### src/rtl/ddr_axi_burst_master.sv
`default_nettype none
// ============================================================================
// Module   : ddr_axi_burst_master
// Brief    : Single-outstanding AXI4 burst initiator for the DDR slave port.
// Revision : 1.0 - initial release
// ============================================================================

module ddr_axi_burst_master #(
    parameter int unsigned TIMEOUT_CYCLES = 4096,
    parameter logic [1:0]  BURST_TYPE     = 2'b01
) (
    input  logic        clk,
    input  logic        rst_n,

    input  logic        cmd_valid,
    output logic        cmd_ready,
    input  logic        cmd_write,
    input  logic [31:0] cmd_addr,
    input  logic [7:0]  cmd_len,
    input  logic [3:0]  cmd_id,

    input  logic [31:0] wdata_in,
    input  logic        wdata_valid,
    output logic        wdata_ready,

    output logic [31:0] rdata_out,
    output logic        rdata_last,
    output logic        rdata_valid,
    input  logic        rdata_ready,

    output logic        done,
    output logic [1:0]  done_resp,
    output logic        err_resp,
    output logic        err_timeout,
    input  logic        err_clr,

    output logic [3:0]  M_WR_ADDR_ID,
    output logic [31:0] M_WR_ADDR,
    output logic [7:0]  M_WR_ADDR_LEN,
    output logic [1:0]  M_WR_ADDR_BURST,
    output logic        M_WR_ADDR_VALID,
    input  logic        M_WR_ADDR_READY,
    output logic [31:0] M_WR_DATA,
    output logic [3:0]  M_WR_STRB,
    output logic        M_WR_DATA_LAST,
    output logic        M_WR_DATA_VALID,
    input  logic        M_WR_DATA_READY,
    input  logic [3:0]  M_WR_BACK_ID,
    input  logic [1:0]  M_WR_BACK_RESP,
    input  logic        M_WR_BACK_VALID,
    output logic        M_WR_BACK_READY,

    output logic [3:0]  M_RD_ADDR_ID,
    output logic [31:0] M_RD_ADDR,
    output logic [7:0]  M_RD_ADDR_LEN,
    output logic [1:0]  M_RD_ADDR_BURST,
    output logic        M_RD_ADDR_VALID,
    input  logic        M_RD_ADDR_READY,
    input  logic [3:0]  M_RD_BACK_ID,
    input  logic [31:0] M_RD_DATA,
    input  logic [1:0]  M_RD_DATA_RESP,
    input  logic        M_RD_DATA_LAST,
    input  logic        M_RD_DATA_VALID,
    output logic        M_RD_DATA_READY
);

    typedef enum logic [2:0] {
        IDLE    = 3'd0,
        WR_ADDR = 3'd1,
        WR_DATA = 3'd2,
        WR_RESP = 3'd3,
        RD_ADDR = 3'd4,
        RD_DATA = 3'd5,
        DONE    = 3'd6
    } state_t;

    localparam int unsigned          c_wait_w   = $clog2(TIMEOUT_CYCLES + 1);
    localparam logic [c_wait_w-1:0]  c_wait_max = c_wait_w'(TIMEOUT_CYCLES);

    state_t              state_q, state_d;
    logic [31:0]         addr_q, addr_d;
    logic [7:0]          len_q, len_d;
    logic [3:0]          id_q, id_d;
    logic [7:0]          beat_cnt_q, beat_cnt_d;
    logic [1:0]          resp_acc_q, resp_acc_d;
    logic [1:0]          done_resp_q, done_resp_d;
    logic                awvalid_q, awvalid_d;
    logic                arvalid_q, arvalid_d;
    logic                done_q, done_d;
    logic                err_resp_q, err_resp_d;
    logic                err_timeout_q, err_timeout_d;
    logic [c_wait_w-1:0] wait_cnt_q, wait_cnt_d;

    logic w_aw_hs, w_w_hs, w_ar_hs, w_r_hs, w_last_beat;
    logic w_waiting, w_resp_err, w_timeout_hit;

    assign w_last_beat = (beat_cnt_q == len_q);
    assign w_aw_hs     = awvalid_q && M_WR_ADDR_READY;
    assign w_ar_hs     = arvalid_q && M_RD_ADDR_READY;
    assign w_w_hs      = (state_q == WR_DATA) && wdata_valid && M_WR_DATA_READY;
    assign w_r_hs      = (state_q == RD_DATA) && M_RD_DATA_VALID && rdata_ready;
    assign w_waiting   = (state_q == WR_ADDR) || (state_q == WR_DATA) || (state_q == WR_RESP)
                      || (state_q == RD_ADDR) || (state_q == RD_DATA);

    always_comb begin
        state_d       = state_q;
        addr_d        = addr_q;
        len_d         = len_q;
        id_d          = id_q;
        beat_cnt_d    = beat_cnt_q;
        resp_acc_d    = resp_acc_q;
        done_resp_d   = done_resp_q;
        w_resp_err    = 1'b0;

        case (state_q)
            IDLE: begin
                if (cmd_valid) begin
                    addr_d     = cmd_addr;
                    len_d      = cmd_len;
                    id_d       = cmd_id;
                    beat_cnt_d = 8'd0;
                    resp_acc_d = 2'b00;
                    state_d    = cmd_write ? WR_ADDR : RD_ADDR;
                end
            end
            WR_ADDR: begin
                if (w_aw_hs) state_d = WR_DATA;
            end
            WR_DATA: begin
                if (w_w_hs) begin
                    beat_cnt_d = beat_cnt_q + 8'd1;
                    if (w_last_beat) state_d = WR_RESP;
                end
            end
            WR_RESP: begin
                if (M_WR_BACK_VALID) begin
                    resp_acc_d = M_WR_BACK_RESP;
                    w_resp_err = (M_WR_BACK_RESP != 2'b00) || (M_WR_BACK_ID != id_q);
                    state_d    = DONE;
                end
            end
            RD_ADDR: begin
                if (w_ar_hs) state_d = RD_DATA;
            end
            RD_DATA: begin
                if (w_r_hs) begin
                    beat_cnt_d = beat_cnt_q + 8'd1;
                    if (M_RD_DATA_RESP > resp_acc_q) resp_acc_d = M_RD_DATA_RESP;
                    // The local beat count decides the exit; a slave LAST disagreement is only flagged.
                    w_resp_err = (M_RD_DATA_RESP != 2'b00) || (M_RD_BACK_ID != id_q)
                              || (M_RD_DATA_LAST != w_last_beat);
                    if (w_last_beat) state_d = DONE;
                end
            end
            DONE: begin
                state_d = IDLE;
            end
            default: begin
                state_d = IDLE;
            end
        endcase

        awvalid_d = (state_d == WR_ADDR);
        arvalid_d = (state_d == RD_ADDR);
        done_d    = (state_d == DONE);
        if (state_d == DONE) done_resp_d = resp_acc_d;

        // Stall counter restarts on any progress so it measures one wait state only.
        if (!w_waiting || (state_d != state_q) || w_aw_hs || w_w_hs || w_ar_hs || w_r_hs) begin
            wait_cnt_d = '0;
        end else if (wait_cnt_q != c_wait_max) begin
            wait_cnt_d = wait_cnt_q + c_wait_w'(1);
        end else begin
            wait_cnt_d = wait_cnt_q;
        end
        w_timeout_hit = (wait_cnt_q != c_wait_max) && (wait_cnt_d == c_wait_max);

        if (w_resp_err)   err_resp_d = 1'b1;
        else if (err_clr) err_resp_d = 1'b0;
        else              err_resp_d = err_resp_q;

        if (w_timeout_hit) err_timeout_d = 1'b1;
        else if (err_clr)  err_timeout_d = 1'b0;
        else               err_timeout_d = err_timeout_q;
    end

    always_ff @(posedge clk or negedge rst_n) begin
        if (!rst_n) begin
            state_q       <= IDLE;
            addr_q        <= 32'd0;
            len_q         <= 8'd0;
            id_q          <= 4'd0;
            beat_cnt_q    <= 8'd0;
            resp_acc_q    <= 2'b00;
            done_resp_q   <= 2'b00;
            awvalid_q     <= 1'b0;
            arvalid_q     <= 1'b0;
            done_q        <= 1'b0;
            err_resp_q    <= 1'b0;
            err_timeout_q <= 1'b0;
            wait_cnt_q    <= '0;
        end else begin
            state_q       <= state_d;
            addr_q        <= addr_d;
            len_q         <= len_d;
            id_q          <= id_d;
            beat_cnt_q    <= beat_cnt_d;
            resp_acc_q    <= resp_acc_d;
            done_resp_q   <= done_resp_d;
            awvalid_q     <= awvalid_d;
            arvalid_q     <= arvalid_d;
            done_q        <= done_d;
            err_resp_q    <= err_resp_d;
            err_timeout_q <= err_timeout_d;
            wait_cnt_q    <= wait_cnt_d;
        end
    end

    assign cmd_ready       = (state_q == IDLE);

    assign M_WR_ADDR_ID    = id_q;
    assign M_WR_ADDR       = addr_q;
    assign M_WR_ADDR_LEN   = len_q;
    assign M_WR_ADDR_BURST = BURST_TYPE;
    assign M_WR_ADDR_VALID = awvalid_q;
    assign M_WR_STRB       = 4'hF;
    assign M_WR_DATA       = (state_q == WR_DATA) ? wdata_in : 32'd0;
    assign M_WR_DATA_VALID = (state_q == WR_DATA) && wdata_valid;
    assign M_WR_DATA_LAST  = (state_q == WR_DATA) && w_last_beat;
    assign wdata_ready     = (state_q == WR_DATA) && M_WR_DATA_READY;
    assign M_WR_BACK_READY = (state_q == WR_RESP);

    assign M_RD_ADDR_ID    = id_q;
    assign M_RD_ADDR       = addr_q;
    assign M_RD_ADDR_LEN   = len_q;
    assign M_RD_ADDR_BURST = BURST_TYPE;
    assign M_RD_ADDR_VALID = arvalid_q;
    assign M_RD_DATA_READY = (state_q == RD_DATA) && rdata_ready;
    assign rdata_valid     = (state_q == RD_DATA) && M_RD_DATA_VALID;
    assign rdata_out       = (state_q == RD_DATA) ? M_RD_DATA : 32'd0;
    assign rdata_last      = (state_q == RD_DATA) && w_last_beat;

    assign done            = done_q;
    assign done_resp       = done_resp_q;
    assign err_resp        = err_resp_q;
    assign err_timeout     = err_timeout_q;

endmodule

`default_nettype wire

### config.mk
export PLATFORM = ihp-sg13g2
export DESIGN_NAME = ddr_axi_burst_master
export DESIGN_NICKNAME = d
export VERILOG_FILES = /design/src/rtl/ddr_axi_burst_master.sv
export SDC_FILE = /design/constraint.sdc
export NUM_CORES = 1
export LEC_CHECK = 0
export BUFFER_PORTS_ARGS = -buffer_cell sg13g2_buf_2
export CORE_MARGIN = 24
export CORE_UTILIZATION = 40
export DETAILED_ROUTE_END_ITERATION = 6
export PLACE_DENSITY = 0.78
export SETUP_SLACK_MARGIN = 0.2
export SKIP_CTS_REPAIR_TIMING = 1
export SYNTH_ARGS = -nofsm -noshare
export SYNTH_HDL_FRONTEND = slang
export SYNTH_SLANG_ARGS = --single-unit
### constraint.sdc
create_clock -name clk -period 1.17 [get_ports clk]
set_clock_uncertainty 0.2 [all_clocks]
set_input_delay 0 -clock clk [delete_from_list [all_inputs] [get_ports clk]]
set_output_delay 0 -clock clk [all_outputs]
set_load 0.005 [all_outputs]
==> results of run 1 <==
-- cell families after synthesis --
logic type	Yosys count
and+or+nand+nor	163
buffers and inverters	86
DFF	77
muxes	47
xor gates and xnor gates	30
AOI/OAI and AO/OA	29
other	2
-- layer usage --
layer	track usage	routed length, um	part of all wire	vias to the layer above
Metal1	-	-	-	2366
Metal3	0.1652	13430	0.47	128
Metal4	0.0002621	967	0.034	0
Metal2	0.2210	14400	0.50	2211
Metal5	0	0	0	-
-- critical path, delay by kind of cell (launching register included) --
family,cells,cell delay [ps]
DFF,1,210
buffers and inverters,5,410
and+or+nand+nor,2,280
-- layout make-up --
class                      instances  share of cell area
multi-input combinational        269              0.2471
sequential                        77              0.2957
clock buffer                      29             0.03719
clock inverter                     3            0.001268
timing repair buffer             498              0.4063
inverter                          16            0.008029
tie                                8            0.004508
-- per-stage QoR --
step                area, um2  setup slack [ps]
floorplan                7742            -117.8
global placement        10800            -55.04
detailed placement      10800            -120.4
CTS                     11300            -346.8
global route            12880            -330.4
finish                  12880            -256.1
-- cell usage after synthesis, drive strengths merged --
library cell,n,area share
nor4,4,0.0057
and2,72,0.086
a21oi,8,0.010
nor3,9,0.013
nand3b,4,0.0067
nor2b,1,0.0012
or3,3,0.0050
xor2,11,0.021
nand2b,1,0.0012
inv,16,0.011
nor2,22,0.022
buf,70,0.082
dfrbpq,77,0.50
and4,3,0.0057
a21o,1,0.0017
or2,4,0.0050
and3,3,0.0050
nand2,14,0.013
o21ai,17,0.020
a22oi,3,0.0043
or4,2,0.0038
tiehi,1,0.00096
tielo,1,0.00096
nand4,8,0.011
xnor2,19,0.036
nand3,13,0.016
mux2,47,0.11
-- layout by cell type (no fill, tap or decap), types with 2 or more instances in the layout --
cell,count
nor4_1,4
nor2_2,15
or2_1,3
tielo,2
nor3_2,5
o21ai_1,17
inv_2,2
nor2_1,7
xnor2_1,19
tiehi,6
mux2_1,47
and3_1,3
a21oi_2,4
a22oi_1,3
dfrbpq_2,20
xor2_1,11
nand3_1,13
and4_1,3
nand3b_1,4
nor3_1,4
a21oi_1,4
buf_2,326
dfrbpq_1,57
dlygate4sd3_1,64
buf_16,3
or3_1,3
inv_1,16
buf_4,4
and2_1,71
or4_1,2
buf_1,95
buf_8,35
nand2_1,12
nand4_1,8
nand2_2,2
-- worst paths after layout --
path / startpoint / slack [ps] / cells past startpoint / to
worst max-delay path: state_q[1] / -260 / 7 / rdata_out[17]
worst min-delay path: M_RD_BACK_ID[2] / -90 / 6 / err_resp
worst max register to register: state_q[2] / -210 / 8 / done_resp[0]
worst min register to register: wait_cnt_q[0] / 80 / 1 / wait_cnt_q[0]
max in group asynchronous: rst_n / 310 / 4 / M_RD_ADDR[10]
min in group asynchronous: rst_n / 80 / 2 / M_RD_ADDR[13]
-- registers in the layout (all words and copies together), names as in the netlist --
register / count
M_RD_ADDR_ID: 4
done_resp: 2
err_resp: 1
M_WR_ADDR_VALID: 1
state_q: 3
err_timeout: 1
done: 1
M_RD_ADDR_VALID: 1
M_RD_ADDR: 32
resp_acc_q: 2
beat_cnt_q: 8
M_RD_ADDR_LEN: 8
wait_cnt_q: 13
-- report_power, final --
group,total [mW],internal [mW],switching (mW)
Clock,1.89,1.15,0.741
Sequential,5.40,4.90,0.491
Combinational,3.99,2.30,1.69
==> run_results.csv, run 1 <==
group,metric,value,unit
timing,drv_fanout,1,
synthesis,avgSynthCellArea,17.47,um2
detailed_routing,vias_per_cell,5.228,
timing,hold_ws,-85.65,ps
cts,cts.clk_slew.worst_paths,40,ps
floorplan,dieHeight,185.7,um
setup_path,path_cells,"buf_8 -> inv_8 -> and3_1 -> buf_8 -> buf_2 -> and2_1 -> buf_2",
setup_path,arrival,1230,ps
pwr,p_per_area,875.4,nW/um2
detailed_routing,drt-total-wl,28.80,mm
cts,cts_buffers,17,
global_route,antenna_found_initial,0,
synthesis,synth_comb_area_leader,"simple AND/OR/NAND/NOR gates",
timing,fin_ws,-256.1,ps
cells_and_area,n_fill_cell,749,
global_route,grt_max_degree,17,
run,cap_violations,0,
timing,finalSetupViolations,148,
cts,htreeDepth,4,
synthesis,synth_compound_area_frac,0.03661,
pwr,power,11.28,mW
synthesis,synth.distinct_cells,34,
floorplan,dieArea,34470,um2
cells_and_area,instances_no_fill,900,
floorplan,taps,0,
global_route,grt-ovfl-total,0,
timing,hold_viol,29,
cells_and_area,nets,1020,
detailed_routing,route.vias.total,4705,
global_route,grt_usage,0.09520,
place,dp.cells,777,
cts,cts_sinks,77,
detailed_routing,wire_per_inst,32.00,um
synthesis,syn_inst,434,
cells_and_area,regArea,3808,um2
synthesis,synth_xor_area_frac,0.05744,
floorplan,core,18160,um2
cts,cts_tree,"built",
global_route,grt_pass1_vias,4393,
timing,fin_crit,1426,ps
setup_path,required,970,ps
setup_path,max_stage_delay,210,ps
cells_and_area,multi_input_area,3182,um2
global_route,grt_pass1_wl,35.37,mm
synthesis,synth.area.mux_share,0.1125,
synthesis,synth-simple-area-share,0.2008,
timing,drv_slew,0,
floorplan,initial_core_util,0.4174,
status,violations,"negative hold slack, max-fanout violations, negative setup slack",
timing,timing.setup.tns,-22520,ps
floorplan,die_w,185.7,um
cells_and_area,n_antenna_cell,0,
setup_path,cp-end-kind,"output pin",
setup_path,worst_path_max_delay_cell,"dfrbpq_2",
timing,maxSlewHeadroom,0.9207,
timing,fmax,701.2,MHz
cts,ctsLongestPathBuffers,2,
pwr,ir_worst_vdd,7.819,mV
setup_path,setup.worst_path.start_class,"register",
synthesis,ys_seq_area_frac,0.4976,
timing,rsz0062_at_grt,"true",
cts,clock-root-buffer,"buf_4",
detailed_routing,post-route-drc-count,0,
synthesis,syn_area,7581,um2
place,hpwlAfterDp,21.81,mm
cells_and_area,final_core_util,0.7092,
detailed_routing,drt_iter0_markers,303,
timing,fin_crit_sh,1.219,
worst_hold_path,min_path_type,"input pin to register",
place,place.gp.congestion,0.6932,
cts,clk_latency,330,ps
detailed_routing,ant_nets,0,
detailed_routing,first_pass_iters,4,
cells_and_area,area_growth,69.91,%
setup_path,path_max_fanout,6,
timing,worst_slew_pin_slew,198.9,ps
floorplan,boundaryPins,308,
pwr,p_leak,474.1,nW
synthesis,synth-seq-cells,77,
status,status,"finished with violations",
synthesis,yosys_warnings,1,
place,io_buffers,299,
cells_and_area,layout-drive-gt1-share,0.4656,
setup_path,crit_type,"register to output pin",
floorplan,placementRows,35,
(Power assumes the default switching activity.)
==> inputs of run 2 (changes only) <==
- CORE_UTILIZATION: 40 -> 30
- PLACE_DENSITY: 0.78 -> 0.72
==> run_results.csv, run 2 (same netlist as run 1, synthesis figures left out) <==
group,metric,value,unit
floorplan,taps,0,
cells_and_area,final_core_util,0.5434,
global_route,grt_use_metal4,0,
worst_hold_path,min_path_type,"input pin to register",
setup_path,setup.worst_path.start_class,"register",
cells_and_area,instances_no_fill,899,
setup_path,crit_type,"register to output pin",
floorplan,initial_core_util,0.3079,
floorplan,dieHeight,207.0,um
setup_path,cp-end-kind,"output pin",
pwr,clkPwrFrac,0.244,
floorplan,dieArea,42830,um2
timing,fin_ws,-225.6,ps
cts,clock-root-buffer,"buf_8",
timing,hold_viol,26,
global_route,antenna_found_initial,0,
pwr,switchingPower,3.030,mW
pwr,sequentialPowerShare,0.426,
global_route,groute.layer.metal3.usage,0.1438,
cells_and_area,mostFrequentLayoutCell,"buf_2",
pwr,p_int,9.577,mW
floorplan,die_w,207.0,um
pwr,ir_worst_vdd,8.761,mV
cts,cts_sinks,77,
timing,timing.setup.tns,-19150,ps
place,hpwlAfterDp,21.59,mm
global_route,grt-ovfl-total,0,
cells_and_area,multi_input_area,3175,um2
timing,fmax,716.6,MHz
cts,cts_buffers,17,
timing,hold_ws,-49.55,ps
cts,htreeDepth,4,
status,violations,"negative hold slack, max-fanout violations, negative setup slack",
cts,clk_latency,300,ps
pwr,p_leak,849.4,nW
setup_path,arrival,1200,ps
setup_path,setup.worst_path.start,"state_q[2]",
timing,worst_slew_pin_slew,223.0,ps
global_route,grt_usage,0.07579,
floorplan,core,24620,um2
global_route,grt_max_degree,17,
run,cap_violations,0,
timing,fin_crit_sh,1.193,
setup_path,cpMostUsedCell,"buf_16",
setup_path,rrSetupSlack,-220,ps
timing,finalSetupViolations,142,
setup_path,path_cells,"buf_8 -> and3_2 -> buf_16 -> buf_16 -> and2_1 -> buf_2",
cells_and_area,nets,1019,
detailed_routing,post-route-drc-count,0,
worst_hold_path,hp-start,"M_RD_BACK_ID[0]",
cells_and_area,n_antenna_cell,0,
pwr,p_comb_frac,0.330,
worst_hold_path,min_path_cells,6,
cells_and_area,n_fill_cell,1282,
timing,drv_fanout,1,
pwr,p_sw_frac,0.2403,
setup_path,r2r_cells,7,
cells_and_area,regArea,3810,um2
detailed_routing,ant_nets,0,
cts,cts.clk_slew.worst_paths,30,ps
detailed_routing,drt_iter0_markers,230,
setup_path,required,970,ps
setup_path,max_stage_delay,240,ps
floorplan,placementRows,41,
detailed_routing,route.vias.total,4557,
cts,ctsLongestPathBuffers,2,
cells_and_area,largest_reg_flops,32,
place,dp.cells,780,
global_route,busiest_layer,"Metal2",
detailed_routing,first_pass_iters,4,
timing,maxSlewHeadroom,0.9111,
cts,cts_tree,"built",
timing,fin_crit,1396,ps
global_route,grt_pass1_vias,4464,
setup_path,crit_family,"buffers and inverters",
global_route,grt_pass1_wl,34.91,mm
place,io_buffers,299,
setup_path,r2r_start,"state_q[1]",
status,status,"finished with violations",
detailed_routing,vias_per_cell,5.069,
place,place.gp.congestion,0.6296,
setup_path,worstSetupPathDepth,6,
cells_and_area,layout-drive-gt1-share,0.4705,
pwr,p_per_area,942.3,nW/um2
timing,rsz0062_at_grt,"true",
setup_path,worst_path_max_delay_cell,"dfrbpq_2",
cells_and_area,layout_common_cells,"buf_2, buf_1, and2_1, dlygate4sd3_1, dfrbpq_1",
timing,drv_slew,0,
cells_and_area,area_growth,76.50,%
detailed_routing,wire_per_inst,30.92,um
floorplan,boundaryPins,308,
setup_path,path_buf_inv,4,
detailed_routing,drt-total-wl,27.80,mm
setup_path,path_max_fanout,8,
global_route,grt_util_metal2,0.1604,
-- run 2: cell count changes in the layout (fill, tap and decap cells not counted), sizes merged --
cell,delta
buf,+3
dlygate4sd3,-4
-- run 2: through the flow --
stage | power [mW] | hold slack, ps | area, um2 | setup WS, ps
floorplan | 6.876 | -141.7 | 7742 | -117.8
detailed placement | 8.909 | -10.47 | 10890 | -83.50
global placement | 8.869 | -10.82 | 10890 | -76.17
CTS | 12.04 | -324.3 | 11740 | -358.6
global route | 13.16 | -35.12 | 13380 | -289.4
finish | 12.61 | -49.55 | 13380 | -225.6
-- run 2: layout make-up --
class	count	share of cell area
timing repair buffer	497	0.4030
sequential	77	0.2848
multi-input combinational	269	0.2373
clock buffer	29	0.06252
inverter	16	0.006781
tie	8	0.004340
clock inverter	3	0.001221
-- run 2: per-layer routing --
layer | vias up | wire length, um | part of all wire
Metal1 | 2368 | - | -
Metal2 | 2100 | 13160 | 0.47
Metal3 | 89 | 14110 | 0.51
Metal4 | 0 | 533 | 0.019
Metal5 | - | 0 | 0
-- run 2: worst paths after layout --
check,end
min in group asynchronous,M_RD_ADDR_LEN[4]
max in group asynchronous,beat_cnt_q[6]
min,err_resp
max,rdata_out[6]
min reg2reg,err_timeout
max reg2reg,wait_cnt_q[0]
-- run 2: tightest hold or removal path, delay by kind of cell --
kind	cells	cell delay (ps)
AOI/OAI and AO/OA	1	100
xor gates and xnor gates	1	50
buffers and inverters	1	60
and+or+nand+nor	3	180
-- run 2: power by group through the flow --
stage | Combinational (mW) | Clock [mW] | Sequential, mW
floorplan | 1.53 | 0 | 5.34
global placement | 3.52 | 0 | 5.35
detailed placement | 3.54 | 0 | 5.37
CTS | 3.57 | 3.12 | 5.35
global route | 4.48 | 3.23 | 5.44
finish | 4.16 | 3.08 | 5.37
==> inputs of run 3 (changes only) <==
- BUFFER_PORTS_ARGS: -buffer_cell sg13g2_buf_2 -> unset
- DONT_BUFFER_PORTS: unset -> 1
- PLACE_DENSITY: 0.72 -> 0.57
==> run_results.csv, run 3 (same netlist as run 1, synthesis figures left out) <==
group,metric,value,unit
setup_path,setup.worst_path.start_class,"register",
timing,worst_slew_pin_slew,182.7,ps
cts,ctsLongestPathBuffers,2,
floorplan,placementRows,41,
floorplan,dieHeight,207.0,um
status,violations,"negative hold slack, max-fanout violations, negative setup slack",
cts,clk_latency,300,ps
cts,cts_sinks,77,
cells_and_area,n_antenna_cell,0,
setup_path,crit_type,"register to output pin",
setup_path,required,970,ps
floorplan,initial_core_util,0.3079,
pwr,p_int,8.666,mW
setup_path,path_cells,"buf_8 -> buf_16 -> buf_16 -> inv_8 -> and3_2 -> buf_8 -> buf_16 -> buf_16 -> buf_16 -> and2_2",
timing,hold_ws,-387.0,ps
cells_and_area,area_growth,52.18,%
setup_path,cp-end-kind,"output pin",
timing,fin_crit,1457,ps
global_route,grt-ovfl-total,0,
setup_path,path_max_fanout,8,
place,io_buffers,0,
place,place.gp.congestion,0.6886,
detailed_routing,vias_per_cell,5.855,
setup_path,worst_path_max_delay_cell,"dfrbpq_2",
floorplan,die_w,207.0,um
global_route,antenna_found_initial,0,
detailed_routing,route.vias.total,3747,
timing,fin_crit_sh,1.246,
cts,cts_tree,"built",
timing,finalSetupViolations,143,
detailed_routing,wl_metal2,11.70,mm
timing,drv_slew,0,
detailed_routing,post-route-drc-count,0,
floorplan,boundaryPins,308,
global_route,grt_usage,0.06375,
detailed_routing,drt_iter0_markers,269,
pwr,p_comb_frac,0.239,
cells_and_area,layout_common_cells,"dlygate4sd3_1, buf_1, and2_1, dfrbpq_1, mux2_1",
detailed_routing,wl_metal3,11.75,mm
timing,drv_fanout,1,
place,hpwlAfterDp,17.75,mm
timing,maxSlewHeadroom,0.9271,
cells_and_area,largest_reg_flops,32,
timing,fin_ws,-287.3,ps
detailed_routing,first_pass_iters,4,
global_route,grt_max_degree,78,
cts,cts.clk_slew.worst_paths,30,ps
global_route,grt_pass1_wl,28.97,mm
detailed_routing,wire_per_inst,37.63,um
timing,fmax,686.2,MHz
setup_path,max_stage_delay,190,ps
cts,cts_buffers,17,
setup_path,arrival,1260,ps
detailed_routing,drt-total-wl,24.08,mm
floorplan,dieArea,42830,um2
pwr,p_sw_frac,0.2298,
cts,clock-root-buffer,"buf_8",
setup_path,cpMostUsedCell,"buf_16",
floorplan,core,24620,um2
worst_hold_path,min_path_type,"input pin to asynchronous set/reset pin",
pwr,sequentialPowerShare,0.486,
timing,hold_viol,95,
status,status,"finished with violations",
cts,htreeDepth,4,
pwr,switchingPower,2.585,mW
cells_and_area,mostFrequentLayoutCell,"dlygate4sd3_1",
setup_path,r2r_start,"state_q[1]",
cells_and_area,layout-drive-gt1-share,0.2188,
timing,rsz0062_at_grt,"true",
pwr,clkPwrFrac,0.275,
detailed_routing,dr_wl_metal4,624,um
cells_and_area,nets,760,
setup_path,setup.worst_path.start,"state_q[1]",
pwr,p_per_area,975.4,nW/um2
pwr,power,11.25,mW
pwr,ir_worst_vdd,13.67,mV
pwr,p_leak,947.7,nW
detailed_routing,ant_nets,0,
run,cap_violations,0,
cells_and_area,n_fill_cell,1338,
global_route,grt_pass1_vias,3449,
floorplan,taps,0,
-- run 3: power groups by stage --
| stage | combinational [mW] | clock (mW) | sequential, mW |
|---|---|---|---|
| after floorplan | 1.53 | 0 | 5.34 |
| after global placement | 1.96 | 0 | 5.51 |
| after detailed placement | 2.01 | 0 | 5.52 |
| after CTS | 2.03 | 3.15 | 5.49 |
| after global routing | 2.93 | 3.25 | 5.60 |
| final | 2.69 | 3.09 | 5.47 |
-- run 3: worst max-delay path, delay by kind of cell (launching register included) --
| kind | cells | cell delay, ps |
|---|---|---|
| buffers and inverters | 8 | 520 |
| AND/OR/NAND/NOR | 2 | 240 |
| flip-flops | 1 | 190 |
-- run 3: path summary, 6_finish.rpt --
check | end | slack, ps | cells after the start
min | M_RD_ADDR[22] | -390 | 0
max | rdata_out[27] | -290 | 10
max reg2reg | done_resp[1] | -280 | 9
min reg2reg | err_timeout | 110 | 2
max in group asynchronous | state_q[1] | 1110 | 0
min in group clk | err_resp | -230 | 3
-- run 3: area by class of cell --
class	count	area (um2)	area share
flip-flops and latches	77	3810	0.3303
repair buffers	238	3502	0.3036
multi-input cells	269	3211	0.2784
clock buffers	29	836.4	0.07251
inverters	16	101.6	0.008808
tie cells	8	58.06	0.005033
clock inverters	3	16.33	0.001416
-- run 3: layer usage --
layer | global-route usage | vias to the layer above | share of wire
Metal5 | 0 | - | 0
Metal4 | 0.0006217 | 0 | 0.026
Metal3 | 0.1152 | 93 | 0.49
Metal2 | 0.1416 | 1812 | 0.49
Metal1 | - | 1842 | -
-- run 3: stage by stage --
stage          utilization  std cells  cell area [um2]  worst slack (ps)  setup TNS (ps)
2_1_floorplan            -        440             7742            -117.8           -3090
3_3_place_gp        0.3320        474             8174            -158.9           -6193
3_5_place_dp        0.3323        475             8181            -317.5          -11140
4_1_cts             0.3669        507             9034            -639.6          -32240
5_1_grt             0.4685        640            11540            -360.1          -39640
6_report            0.4685        640            11540            -287.3          -29210
